===== config.mk =====
export PLATFORM = asap7
export DESIGN_NAME = fetch_stage
export DESIGN_NICKNAME = d
export VERILOG_FILES = /design/src/rtl/fetch_stage.sv
export SDC_FILE = /design/constraint.sdc
export NUM_CORES = 1
export LEC_CHECK = 0
export BUFFER_PORTS_ARGS = -buffer_cell BUFx2_ASAP7_75t_R
export CAP_MARGIN = 20
export CORE_MARGIN = 0.75
export CORE_UTILIZATION = 46
export CORNER = WC
export CTS_CLUSTER_DIAMETER = 8
export DETAILED_ROUTE_END_ITERATION = 10
export PLACE_DENSITY = 0.69
export SLEW_MARGIN = 20
export SYNTH_ARGS = -nofsm -noshare
export SYNTH_HDL_FRONTEND = slang
export SYNTH_SLANG_ARGS = --single-unit

===== constraint.sdc =====
# times in ps, capacitances in fF
create_clock -name clk -period 1081 [get_ports clk]
set_input_delay 54.05 -clock clk [delete_from_list [all_inputs] [get_ports clk]]
set_output_delay 54.05 -clock clk [all_outputs]
set_load 1 [all_outputs]

===== src/rtl/fetch_stage.sv =====
// Instruction-fetch stage: PC, IF/ID register and valid/ready imem handshake with stall/flush handling.
// Optional FETCH_STATS_EN adds stall_cycles / imem_wait_cycles counters and ports.
module fetch_stage #(
  parameter int unsigned            ADDR_W   = 32,
  parameter int unsigned            DATA_W   = 32,
  parameter logic [ADDR_W-1:0]      RESET_PC = '0
) (
  input  logic              clk,
  input  logic              reset,
  input  logic              write_PC,
  input  logic              write_IFID,
  input  logic              take_branch,
  input  logic [ADDR_W-1:0] branch_target,
  output logic              imem_req,
  output logic [ADDR_W-1:0] imem_addr,
  input  logic              imem_ready,
  input  logic [DATA_W-1:0] imem_rdata,
  output logic [DATA_W-1:0] instr_IFID,
  output logic [ADDR_W-1:0] pcPlus4_IFID,
  output logic              valid_IFID,
  output logic              fetch_busy
`ifdef FETCH_STATS_EN
  ,
  output logic [31:0]       stall_cycles,
  output logic [31:0]       imem_wait_cycles
`endif
);

  typedef enum logic [1:0] {FETCH, HOLD, DRAIN} state_t;

  state_t            state_q, state_d;
  logic [ADDR_W-1:0] pc_q, pc_d;
  logic [DATA_W-1:0] buf_q, buf_d;
  logic [ADDR_W-1:0] tgt_q, tgt_d;
  logic [DATA_W-1:0] instr_q, instr_d;
  logic [ADDR_W-1:0] pcp4_q, pcp4_d;
  logic              valid_q, valid_d;
  logic [ADDR_W-1:0] pc_plus4;

  assign pc_plus4     = pc_q + ADDR_W'(4);
  assign imem_req     = (state_q != HOLD);
  assign imem_addr    = pc_q;
  assign fetch_busy   = (state_q != FETCH);
  assign instr_IFID   = instr_q;
  assign pcPlus4_IFID = pcp4_q;
  assign valid_IFID   = valid_q;

  always_comb begin
    state_d = state_q;
    pc_d    = pc_q;
    buf_d   = buf_q;
    tgt_d   = tgt_q;
    instr_d = instr_q;
    pcp4_d  = pcp4_q;
    valid_d = valid_q;
    unique case (state_q)
      FETCH: begin
        if (imem_ready) begin
          if (take_branch) begin
            pc_d    = branch_target;
            valid_d = 1'b0;
          end else if (write_IFID) begin
            instr_d = imem_rdata;
            pcp4_d  = pc_plus4;
            valid_d = 1'b1;
            if (write_PC) pc_d = pc_plus4;
          end else begin
            // Response arrived during a stall: park it so it is not refetched.
            buf_d   = imem_rdata;
            state_d = HOLD;
          end
        end else if (take_branch) begin
          tgt_d   = branch_target;
          valid_d = 1'b0;
          state_d = DRAIN;
        end else if (write_IFID) begin
          valid_d = 1'b0;
        end
      end
      HOLD: begin
        if (take_branch) begin
          pc_d    = branch_target;
          valid_d = 1'b0;
          state_d = FETCH;
        end else if (write_IFID) begin
          instr_d = buf_q;
          pcp4_d  = pc_plus4;
          valid_d = 1'b1;
          if (write_PC) pc_d = pc_plus4;
          state_d = FETCH;
        end
      end
      DRAIN: begin
        // Old request must complete at the old address; the latest branch wins.
        valid_d = 1'b0;
        if (take_branch) tgt_d = branch_target;
        if (imem_ready) begin
          pc_d    = take_branch ? branch_target : tgt_q;
          state_d = FETCH;
        end
      end
      default: state_d = FETCH;
    endcase
  end

  always_ff @(posedge clk or posedge reset) begin
    if (reset) begin
      state_q <= FETCH;
      pc_q    <= RESET_PC;
      buf_q   <= '0;
      tgt_q   <= '0;
      instr_q <= '0;
      pcp4_q  <= '0;
      valid_q <= 1'b0;
    end else begin
      state_q <= state_d;
      pc_q    <= pc_d;
      buf_q   <= buf_d;
      tgt_q   <= tgt_d;
      instr_q <= instr_d;
      pcp4_q  <= pcp4_d;
      valid_q <= valid_d;
    end
  end

`ifdef FETCH_STATS_EN
  logic [31:0] stall_q, wait_q;

  always_ff @(posedge clk or posedge reset) begin
    if (reset) begin
      stall_q <= '0;
      wait_q  <= '0;
    end else begin
      if (!write_IFID)              stall_q <= stall_q + 32'd1;
      if (imem_req && !imem_ready)  wait_q  <= wait_q + 32'd1;
    end
  end

  assign stall_cycles     = stall_q;
  assign imem_wait_cycles = wait_q;
`endif

endmodule

==> qor.yml, run 1 <==
p_per_area_mw_per_mm2: 2940
peakVddDrop_mv: 1.52
grt_use_total_pct: 10.3
cts-buffers-inserted: 17
placed_cell_area_um2: 146
grt-ovfl-total: 0
grt_pass1_vias: 8588
final-setup-viol-count: 0
combPwrFrac_pct: 31.7
fmax_ghz: 1.62
place_congestion: 0.555
dieArea_um2: 330
power.internal_uw: 315
hold_buffers: 106
drc_errors: 0
grt_max_degree: 69
die_x_um: 18.2
cts_sinks: 163
nets: 1374
yosysWarnings: 1
area_growth_pct: 24.9
maxSlewViolCount: 0
dp_hpwl_mm: 1.90
ant_nets: 0
crit_chain: "OR5x1 > OR4x1 > OR5x1 > OAI22x1 > AO22x2"
hold_path.class: "primary input to flip-flop"
wire_per_inst_um: 1.91
post-cts-setup-buffers: 0
timing.final.crit_share_pct: 57.0
viasPerCell: 6.77
rsz0062_at_grt: "no"
syn-mean-instance-area_um2: 0.141
slowest_stage: "OR4x1"
ctsLongestPathBuffers: 2
leakage_nw: 1450
pwr-share-seq_pct: 42.2
core_area_um2: 274
async_reset_ff_share_pct: 100
synth_top_area_share_pct: 48.4
crit_path_end_kind: "flip-flop"
rows: 61
netlist_top_cells_area: "DFFASRHQNx1, NAND2x1, AO21x1, OA21x2, BUFx2"
yosysSeqAreaShare_pct: 48.4
grt-busiest-layer: "M2"
power.switching_uw: 153
use_m4_pct: 2.88
final_common_cell: "BUFx2"
cts_root_buffer: "BUFx4"
ff2ff_path_depth: 5
clock_latency_ps: 127
crit_family: "simple AND/OR/NAND/NOR gates"
power.total_uw: 469
initial_core_util_pct: 46.6
worst-path-stages: 5
status: "complete, no violations"
grt_use_m2_pct: 26.6
ys_types: 31
grt_pass1_wl_mm: 4.35
drt-total-wl_mm: 2.75
fin_area_um2: 159
crit_fanout: 19
period_needed_ps: 617
diodes: 0
clkTransAtPathRegs_ps: 27
critPathMaxStageDelay_ps: 148
syn_area_um2: 128
final_layout_size_suffix_gt1_share_pct: 37.1
port_buffers: 168
ios: 169
ctsResizeCount: 0
start_kind: "flip-flop"
hold_depth: 5
m3_usage_pct: 19.3
worstSetupPathType: "flip-flop to flip-flop"
r2r_start: "imem_addr[2]$_DFFE_PP0P_"
fillCellCount: 1480
slew_headroom_pct: 23.7
synthFlopType: "DFFASRHQNx1"
cp.arrival_ps: 710
min_from: "branch_target[0]"
htreeDepth: 4
tritoncts: "done"
hold_end: "imem_addr[0]$_DFFE_PP0P_"
rrSetupSlack_ps: 464
max-cap-violations: 0
fin_setup_tns_ps: 0
worst_clock_skew_ps: 9.32
swShare_pct: 32.6
postSynthCellCount: 908
drtPass1Iterations: 4
yosys.area.top_type: "DFFASRHQNx1"
tightest_slew_ps: 244
crit_top_cell: "OR5x1"
crit_required_ps: 1174
ys_seq_elements: 163
r2r_end: "imem_addr[21]$_DFFE_PP0P_"
die_h_um: 18.2
vias: 9749
final_cell_mix: "BUFx2, DFFASRHQNx1, TIEHIx1"
drt-initial-drc-count: 211
crit_buf_inv: 0
hold_viol_final: 0
p_clk_share_pct: 26.1
## power by group through the flow
stage,sequential (mW),clock (mW),combinational [mW]
after floorplan,0.197,0,0.108
after global placement,0.200,0,0.143
after CTS,0.198,0.124,0.150
after global routing,0.200,0.129,0.158
after detailed placement,0.201,0,0.144
final,0.198,0.123,0.149
## how the worst max path moves through the flow
stage / slack, ps / to / from
finish: 464 / imem_addr[21]$_DFFE_PP0P_ / imem_addr[2]$_DFFE_PP0P_
global route: 441 / imem_addr[21]$_DFFE_PP0P_ / imem_addr[2]$_DFFE_PP0P_
CTS: 466 / imem_addr[21]$_DFFE_PP0P_ / imem_addr[2]$_DFFE_PP0P_
detailed placement: 453 / pcPlus4_IFID[12]$_DFFE_PP0P_ / take_branch
global placement: 465 / pcPlus4_IFID[5]$_DFFE_PP0P_ / take_branch
floorplan: 245 / buf_q[0]$_DFFE_PP0P_ / reset
## logic make-up (layout without fill, tap and decap cells)
kind of cell / count (synthesis) / after routing / share of synthesized area [%]
DFF: 163 / 163 / 48.4
and+or+nand+nor: 262 / 262 / 18.4
xor gates and xnor gates: 13 / 13 / 1.67
AOI/OAI and AO/OA: 290 / 290 / 23.5
buffers and inverters: 179 / 426 / 8.00
other: 1 / 163 / 0.0343
## stage by stage
step / util (%) / cells / hold WS (ps) / setup WS [ps]
after floorplan: - / 1070 / 64.6 / 245
after global placement: 53.4 / 1301 / 82.7 / 465
after detailed placement: 53.4 / 1301 / 83.0 / 453
after CTS: 58.2 / 1439 / 11.9 / 466
after global routing: 58.2 / 1439 / 8.46 / 441
final: 58.2 / 1439 / 16.2 / 464
## per-layer routing
metal / share of wire [%] / wire length (um) / vias to the layer above
M2: 40 / 1110 / 5385
M5: 2.5 / 70 / 0
M1: - / - / 3641
M6: 0 / 0 / 0
M7: 0 / 0 / -
M3: 46 / 1280 / 618
M4: 11 / 296 / 105
## final cells by class
class                      instances  area (um^2)  share of cell area [%]
clock inverter                    11         1.53                   0.960
tie                              163         7.13                    4.47
clock buffer                      21         4.02                    2.52
multi-input combinational        565         55.7                    34.9
timing repair buffer             286         21.0                    13.2
tap                              122         3.56                    2.23
sequential                       163         61.8                    38.7
inverter                         108         4.77                    2.99
## synthesized netlist by cell type (4+ instances only)
master       count
AOI21x1         10
OAI21x1         19
AND3x1          15
OR4x1           20
DFFASRHQNx1    163
AND2x2          24
AO22x1          11
OR3x1           23
NOR2x1          39
OA211x2         38
BUFx6f           4
NAND2x1        123
XNOR2x2         10
OR5x1            5
OA21x2          85
BUFx2           65
AOI22x1          4
INVx1          108
OAI22x1          4
AO21x1         111
OR2x2            8
## flip-flops by register name (all words and copies together) (netlist names)
signal	count
imem_addr	32
state_q	2
instr_IFID	32
valid_IFID	1
buf_q	32
tgt_q	32
pcPlus4_IFID	32
## worst min-delay path, cell delays in order
cell     delay, ps
BUFx2           23
BUFx2           29
NAND2x1         13
OA211x2         34
AOI21x1         12
Note: power is estimated with default switching activity, not from simulation.
==> run 2, diff against run 1 <==
--- a/config.mk
+++ b/config.mk
@@ -12,7 +12,7 @@
 export CORNER = WC
 export CTS_CLUSTER_DIAMETER = 8
 export DETAILED_ROUTE_END_ITERATION = 10
-export PLACE_DENSITY = 0.69
+export PLACE_DENSITY = 0.71
 export SLEW_MARGIN = 20
 export SYNTH_ARGS = -nofsm -noshare
 export SYNTH_HDL_FRONTEND = slang
==> constraint.sdc (replaced) <==
# times in ps, capacitances in fF
create_clock -name clk -period 550 [get_ports clk]
set_input_delay 27.5 -clock clk [delete_from_list [all_inputs] [get_ports clk]]
set_output_delay 27.5 -clock clk [all_outputs]
set_load 1 [all_outputs]
==> run 2 against run 1 <==
Non-clock buffer count increased by 125. Total power increased by 100%. Sequential cell count unchanged. Via count increased by 5.5%. Maximum frequency increased by 19%. Hold slack got worse by 9.9 ps. Routed wire length increased by 5.6%. Critical path type unchanged. Highest routed layer unchanged. Sequential power increased by 92%.
==> qor.yml, run 2 (same netlist as run 1, synthesis figures left out) <==
core_area_um2: 274  # unchanged
leakage_nw: 1620  # +12%
worstSetupPathType: "flip-flop to flip-flop"
cts_sinks: 163  # unchanged
worst_clock_skew_ps: 9.10  # -0.226 ps
rrSetupSlack_ps: 32  # -433 ps
grt_use_total_pct: 10.9  # +0.57 points
grt_pass1_wl_mm: 4.60  # +5.8%
place_congestion: 0.588  # +5.9%
nets: 1499  # +9.1%
timing.final.crit_share_pct: 94.2  # +37 points
ctsResizeCount: 0  # unchanged
max-cap-violations: 0  # unchanged
tightest_slew_ps: 207  # -37.4 ps
fin_setup_tns_ps: 0  # unchanged
viasPerCell: 6.58  # -2.8%
cts_root_buffer: "BUFx4"
die_h_um: 18.2  # unchanged
ios: 169  # unchanged
r2r_start: "imem_addr[6]$_DFFE_PP0P_"
final_cell_mix: "BUFx2, DFFASRHQNx1, TIEHIx1"
area_growth_pct: 32.8
final-setup-viol-count: 0  # unchanged
crit_required_ps: 643  # -531 ps
clock_latency_ps: 126  # about the same
peakVddDrop_mv: 2.91  # +92%
rsz0062_at_grt: "no"
fin_area_um2: 170  # +6.3%
dp_hpwl_mm: 2.02  # +6.4%
drt-initial-drc-count: 187  # -11%
hold_ws_ps: 6.38  # -9.87 ps
ff2ff_path_depth: 6  # +1
critPathMaxStageDelay_ps: 109  # -39 ps
vias: 10300  # +5.5%
drt-total-wl_mm: 2.91  # +5.6%
drtPass1Iterations: 4  # unchanged
final_common_cell: "BUFx2"
startpoint: "imem_addr[6]$_DFFE_PP0P_"
status: "complete, no violations"
cp.arrival_ps: 611  # -99 ps
start_kind: "flip-flop"
slowest_stage: "OR4x1"
p_per_area_mw_per_mm2: 5580  # +90%
diodes: 0  # unchanged
crit_fanout: 11  # -8
final_layout_size_suffix_gt1_share_pct: 42.4  # +5.4 points
crit_end: "imem_addr[26]$_DFFE_PP0P_"
cts-buffers-inserted: 17  # unchanged
clkTransAtPathRegs_ps: 24  # -3 ps
maxSlewViolCount: 0  # unchanged
hold_viol_final: 0  # unchanged
crit_chain: "OR5x1 > OR4x1 > BUFx2 > OR3x1 > AOI21x1 > AO221x1"
placed_cell_area_um2: 149  # +2.2%
power.total_uw: 947  # +100%
initial_core_util_pct: 46.6  # unchanged
grt-ovfl-total: 0  # unchanged
htreeDepth: 4  # unchanged
crit_path_end_kind: "flip-flop"
grt_pass1_vias: 9418  # +9.7%
grt_max_degree: 85  # +23%
tritoncts: "done"
ctsLongestPathBuffers: 2  # unchanged
dieArea_um2: 330  # unchanged
drc_errors: 0  # unchanged
r2r_end: "imem_addr[26]$_DFFE_PP0P_"
period_needed_ps: 518  # -98.5 ps
wire_per_inst_um: 1.86  # -2.8%
ant_nets: 0  # unchanged
rows: 61  # unchanged
slew_headroom_pct: 35.3  # +12 points
hold_path.class: "primary input to flip-flop"
fmax_ghz: 1.93  # +19%
die_x_um: 18.2  # unchanged
port_buffers: 168  # unchanged
run 2: metal layers:
layer | wire (um) | track usage (%) | part of all wire, % | up-vias
M1 | - | - | - | 3890
M2 | 1090 | 27.0 | 38 | 5604
M3 | 1390 | 21.2 | 48 | 691
M4 | 361 | 3.21 | 12 | 96
M5 | 66 | 2.17 | 2.3 | 0
M6 | 0 | 0 | 0 | 0
M7 | 0 | 0 | 0 | -
run 2: final cells by class:
| type | instances | area [um^2] |
|---|---|---|
| clock buffers | 24 | 4.48 |
| clock inverters | 6 | 0.525 |
| fillers | 1426 | 104 |
| inverters | 108 | 4.80 |
| multi-input cells | 565 | 55.7 |
| flip-flops and latches | 163 | 61.8 |
| well taps | 122 | 3.56 |
| tie cells | 163 | 7.13 |
| repair buffers | 411 | 31.6 |
run 2: repair_timing:
action	in CTS	in global routing
endpoints found under the setup margin	0	0
hold buffers	184	14
setup buffers	0	0
endpoints found under the hold margin	210	21
run 2: stage by stage:
step,std cells,worst slack (ps),util (%)
global route,1562,23.1,61.9
floorplan,1070,38.1,-
finish,1562,31.9,61.9
global placement,1332,47.8,54.5
CTS,1546,40.1,61.3
detailed placement,1332,40.5,54.5
run 2: worst min path at each step:
stage                    from  slack (ps)                         end  cells after the start
5_1_grt        imem_rdata[16]         0.3  instr_IFID[16]$_DFFE_PP0P_                      4
2_1_floorplan      write_IFID          38      state_q[0]$_DFFE_PP0P_                      2
4_1_cts        imem_rdata[13]         0.1  instr_IFID[13]$_DFFE_PP0P_                      4
3_5_place_dp   imem_rdata[19]          70       buf_q[19]$_DFFE_PP0P_                      2
3_3_place_gp   imem_rdata[21]          70       buf_q[21]$_DFFE_PP0P_                      2
6_report       imem_rdata[16]           6  instr_IFID[16]$_DFFE_PP0P_                      4
run 2: critical path, delay by kind of cell (launching register included):
family          cells  cell delay, ps
buf+inv             1              71
simple gates        3             257
flops               1              92
compound gates      2              63
run 2: report_power, final:
group          total, mW  switching (mW)  leakage, nW  internal (mW)
Clock              0.235           0.101         99.2          0.135
Sequential         0.380          0.0427          403          0.337
Combinational      0.331           0.153         1120          0.176
Total              0.947           0.297         1620          0.648
==> run 3, diff against run 2 <==
--- a/config.mk
+++ b/config.mk
@@ -11,6 +11,7 @@
 export CORE_UTILIZATION = 46
 export CORNER = WC
 export CTS_CLUSTER_DIAMETER = 8
+export CTS_CLUSTER_SIZE = 24
 export DETAILED_ROUTE_END_ITERATION = 10
 export PLACE_DENSITY = 0.71
 export SLEW_MARGIN = 20
==> constraint.sdc (replaced) <==
# times in ps, capacitances in fF
create_clock -name clk -period 550 [get_ports clk]
set_input_delay 137.5 -clock clk [delete_from_list [all_inputs] [get_ports clk]]
set_output_delay 137.5 -clock clk [all_outputs]
set_load 1 [all_outputs]
==> run 3 against run 2 <==
Maximum frequency increased by 0.14%. Clock skew decreased by 0.53 ps. Routed wire length decreased by 6.7%. Total power decreased by 3.8%. Critical path depth unchanged. Clock-buffer cell count decreased by 3. Non-clock buffer count decreased by 201. Cell area decreased by 9.0%. Sequential share of layout area increased by 3.6 points. Critical endpoint is now pcPlus4_IFID[25]$_DFFE_PP0P_. Largest cell class unchanged. Largest power group unchanged.
==> qor.yml, run 3 (same netlist as run 1, synthesis figures left out) <==
clkTransAtPathRegs_ps: 25  # about the same
grt_pass1_vias: 8258  # -12%
peakVddDrop_mv: 2.80  # -3.7%
vias: 9336  # -9.2%
crit_chain: "OR5x1 > OR4x1 > BUFx6f > OR2x2 > OR4x1 > OA211x2"
critPathMaxStageDelay_ps: 105  # -4 ps
cts_root_buffer: "BUFx4"
dp_hpwl_mm: 2.00  # -0.72%
grt_max_degree: 66  # -22%
worst_slack_ps: 32.6  # +0.710 ps
period_needed_ps: 517  # -0.710 ps
core_area_um2: 274  # unchanged
timing.final.crit_share_pct: 94.1  # -0.13 points
area_growth_pct: 20.9
p_per_area_mw_per_mm2: 5900  # +5.7%
die_x_um: 18.2  # unchanged
drt-total-wl_mm: 2.71  # -6.7%
m3WireLength_mm: 1.24  # -10%
crit_path_end_kind: "flip-flop"
final_layout_size_suffix_gt1_share_pct: 33.2  # -9.2 points
clock_latency_ps: 126  # about the same
ios: 169  # unchanged
worst_clock_skew_ps: 8.57  # -0.529 ps
rrSetupSlack_ps: 33  # about the same
drtPass1Iterations: 6  # +2
fmax_ghz: 1.93  # +0.14%
wire_per_inst_um: 1.99  # +6.9%
dieArea_um2: 330  # unchanged
diodes: 0  # unchanged
viasPerCell: 6.85  # +4.1%
power.total_uw: 911  # -3.8%
ant_nets: 0  # unchanged
final_common_cell: "BUFx2"
tritoncts: "done"
initial_core_util_pct: 46.6  # unchanged
ctsLongestPathBuffers: 2  # unchanged
nets: 1298  # -13%
fin_setup_tns_ps: 0  # unchanged
hold_ws_ps: 36.1  # +29.7 ps
start_kind: "flip-flop"
drt-initial-drc-count: 233  # +25%
rows: 61  # unchanged
crit_fanout: 9  # -2
slew_headroom_pct: 35.8  # +0.48 points
final-setup-viol-count: 0  # unchanged
grt_use_total_pct: 10.2  # -0.65 points
maxSlewViolCount: 0  # unchanged
crit_required_ps: 663  # +20 ps
rsz0062_at_grt: "no"
wl_m4_um: 326  # -9.7%
cts_sinks: 163  # unchanged
hold_path.class: "primary input to asynchronous set/reset pin"
cp.arrival_ps: 630  # +19 ps
worstSetupPathType: "flip-flop to flip-flop"
die_h_um: 18.2  # unchanged
place_congestion: 0.575  # -2.2%
hold_viol_final: 0  # unchanged
wl_m2_mm: 1.07  # -1.7%
dpl_worst_slack_ps: 45.3  # +4.71 ps
cts-buffers-inserted: 17  # unchanged
grt_pass1_wl_mm: 4.29  # -6.8%
grt-ovfl-total: 0  # unchanged
htreeDepth: 4  # unchanged
status: "complete, no violations"
max-cap-violations: 0  # unchanged
tightest_slew_ps: 205  # -1.55 ps
slowest_stage: "OR4x1"
final_cell_mix: "BUFx2, DFFASRHQNx1, TIEHIx1"
top_layer_used: "M5"
port_buffers: 168  # unchanged
drc_errors: 0  # unchanged
fin_util_pct: 56.4  # -5.5 points
leakage_nw: 1420  # -13%
crit_top_cell: "OR4x1"
-- run 3: cell count changes in the layout (fill, tap and decap cells not counted), moves of 2 or more --
| cell | delta |
|---|---|
| BUFx10 | -2 |
| BUFx2 | -202 |
| BUFx6f | -3 |
| BUFx3 | +3 |
| BUFx5 | +2 |
-- run 3: final cells by class --
| cell class | instances | area [um^2] |
|---|---|---|
| clock buffers | 21 | 3.99 |
| clock inverters | 10 | 1.11 |
| fillers | 1515 | 120 |
| inverters | 108 | 4.81 |
| multi-input cells | 565 | 55.7 |
| flip-flops and latches | 163 | 61.8 |
| well taps | 122 | 3.56 |
| tie cells | 163 | 7.13 |
| repair buffers | 210 | 16.3 |
-- run 3: through the flow --
stage,std cells,instance area [um^2]
floorplan,1070,135
global placement,1328,149
detailed placement,1328,149
CTS,1360,154
global route,1362,154
finish,1362,154
-- run 3: repair_timing --
item	4_1_cts	5_1_grt
setup endpoints to repair	1	1
setup buffers	1	2
hold buffers	0	0
resized for setup	2	0
hold endpoints to repair	0	0
-- run 3: worst paths after layout --
kind | startpoint | endpoint | cells after the start
worst min register to register | pcPlus4_IFID[15]$_DFFE_PP0P_ | pcPlus4_IFID[15]$_DFFE_PP0P_ | 1
worst min-delay path | reset | instr_IFID[11]$_DFFE_PP0P_ | 2
min in group clk | branch_target[31] | tgt_q[31]$_DFFE_PP0P_ | 2
worst max register to register | imem_addr[5]$_DFFE_PP0P_ | pcPlus4_IFID[25]$_DFFE_PP0P_ | 6
worst max-delay path | imem_addr[5]$_DFFE_PP0P_ | pcPlus4_IFID[25]$_DFFE_PP0P_ | 6
max in group asynchronous | reset | tgt_q[10]$_DFFE_PP0P_ | 3
-- run 3: where the power goes --
group	internal (mW)	switching (mW)
clock	0.125	0.106
combinational	0.154	0.147
sequential	0.337	0.0419
-- run 3: layer usage --
layer	vias to the layer above	track usage [%]
M7	-	0
M6	0	0
M3	638	18.7
M5	0	2.25
M2	5109	26.4
M4	101	3.27
M1	3488	-
-- run 3: critical path: cells and delay by family, from the launching register on --
kind	cells	cell delay (ps)
simple gates	4	298
compound gates	1	57
flops	1	95
buf+inv	1	52
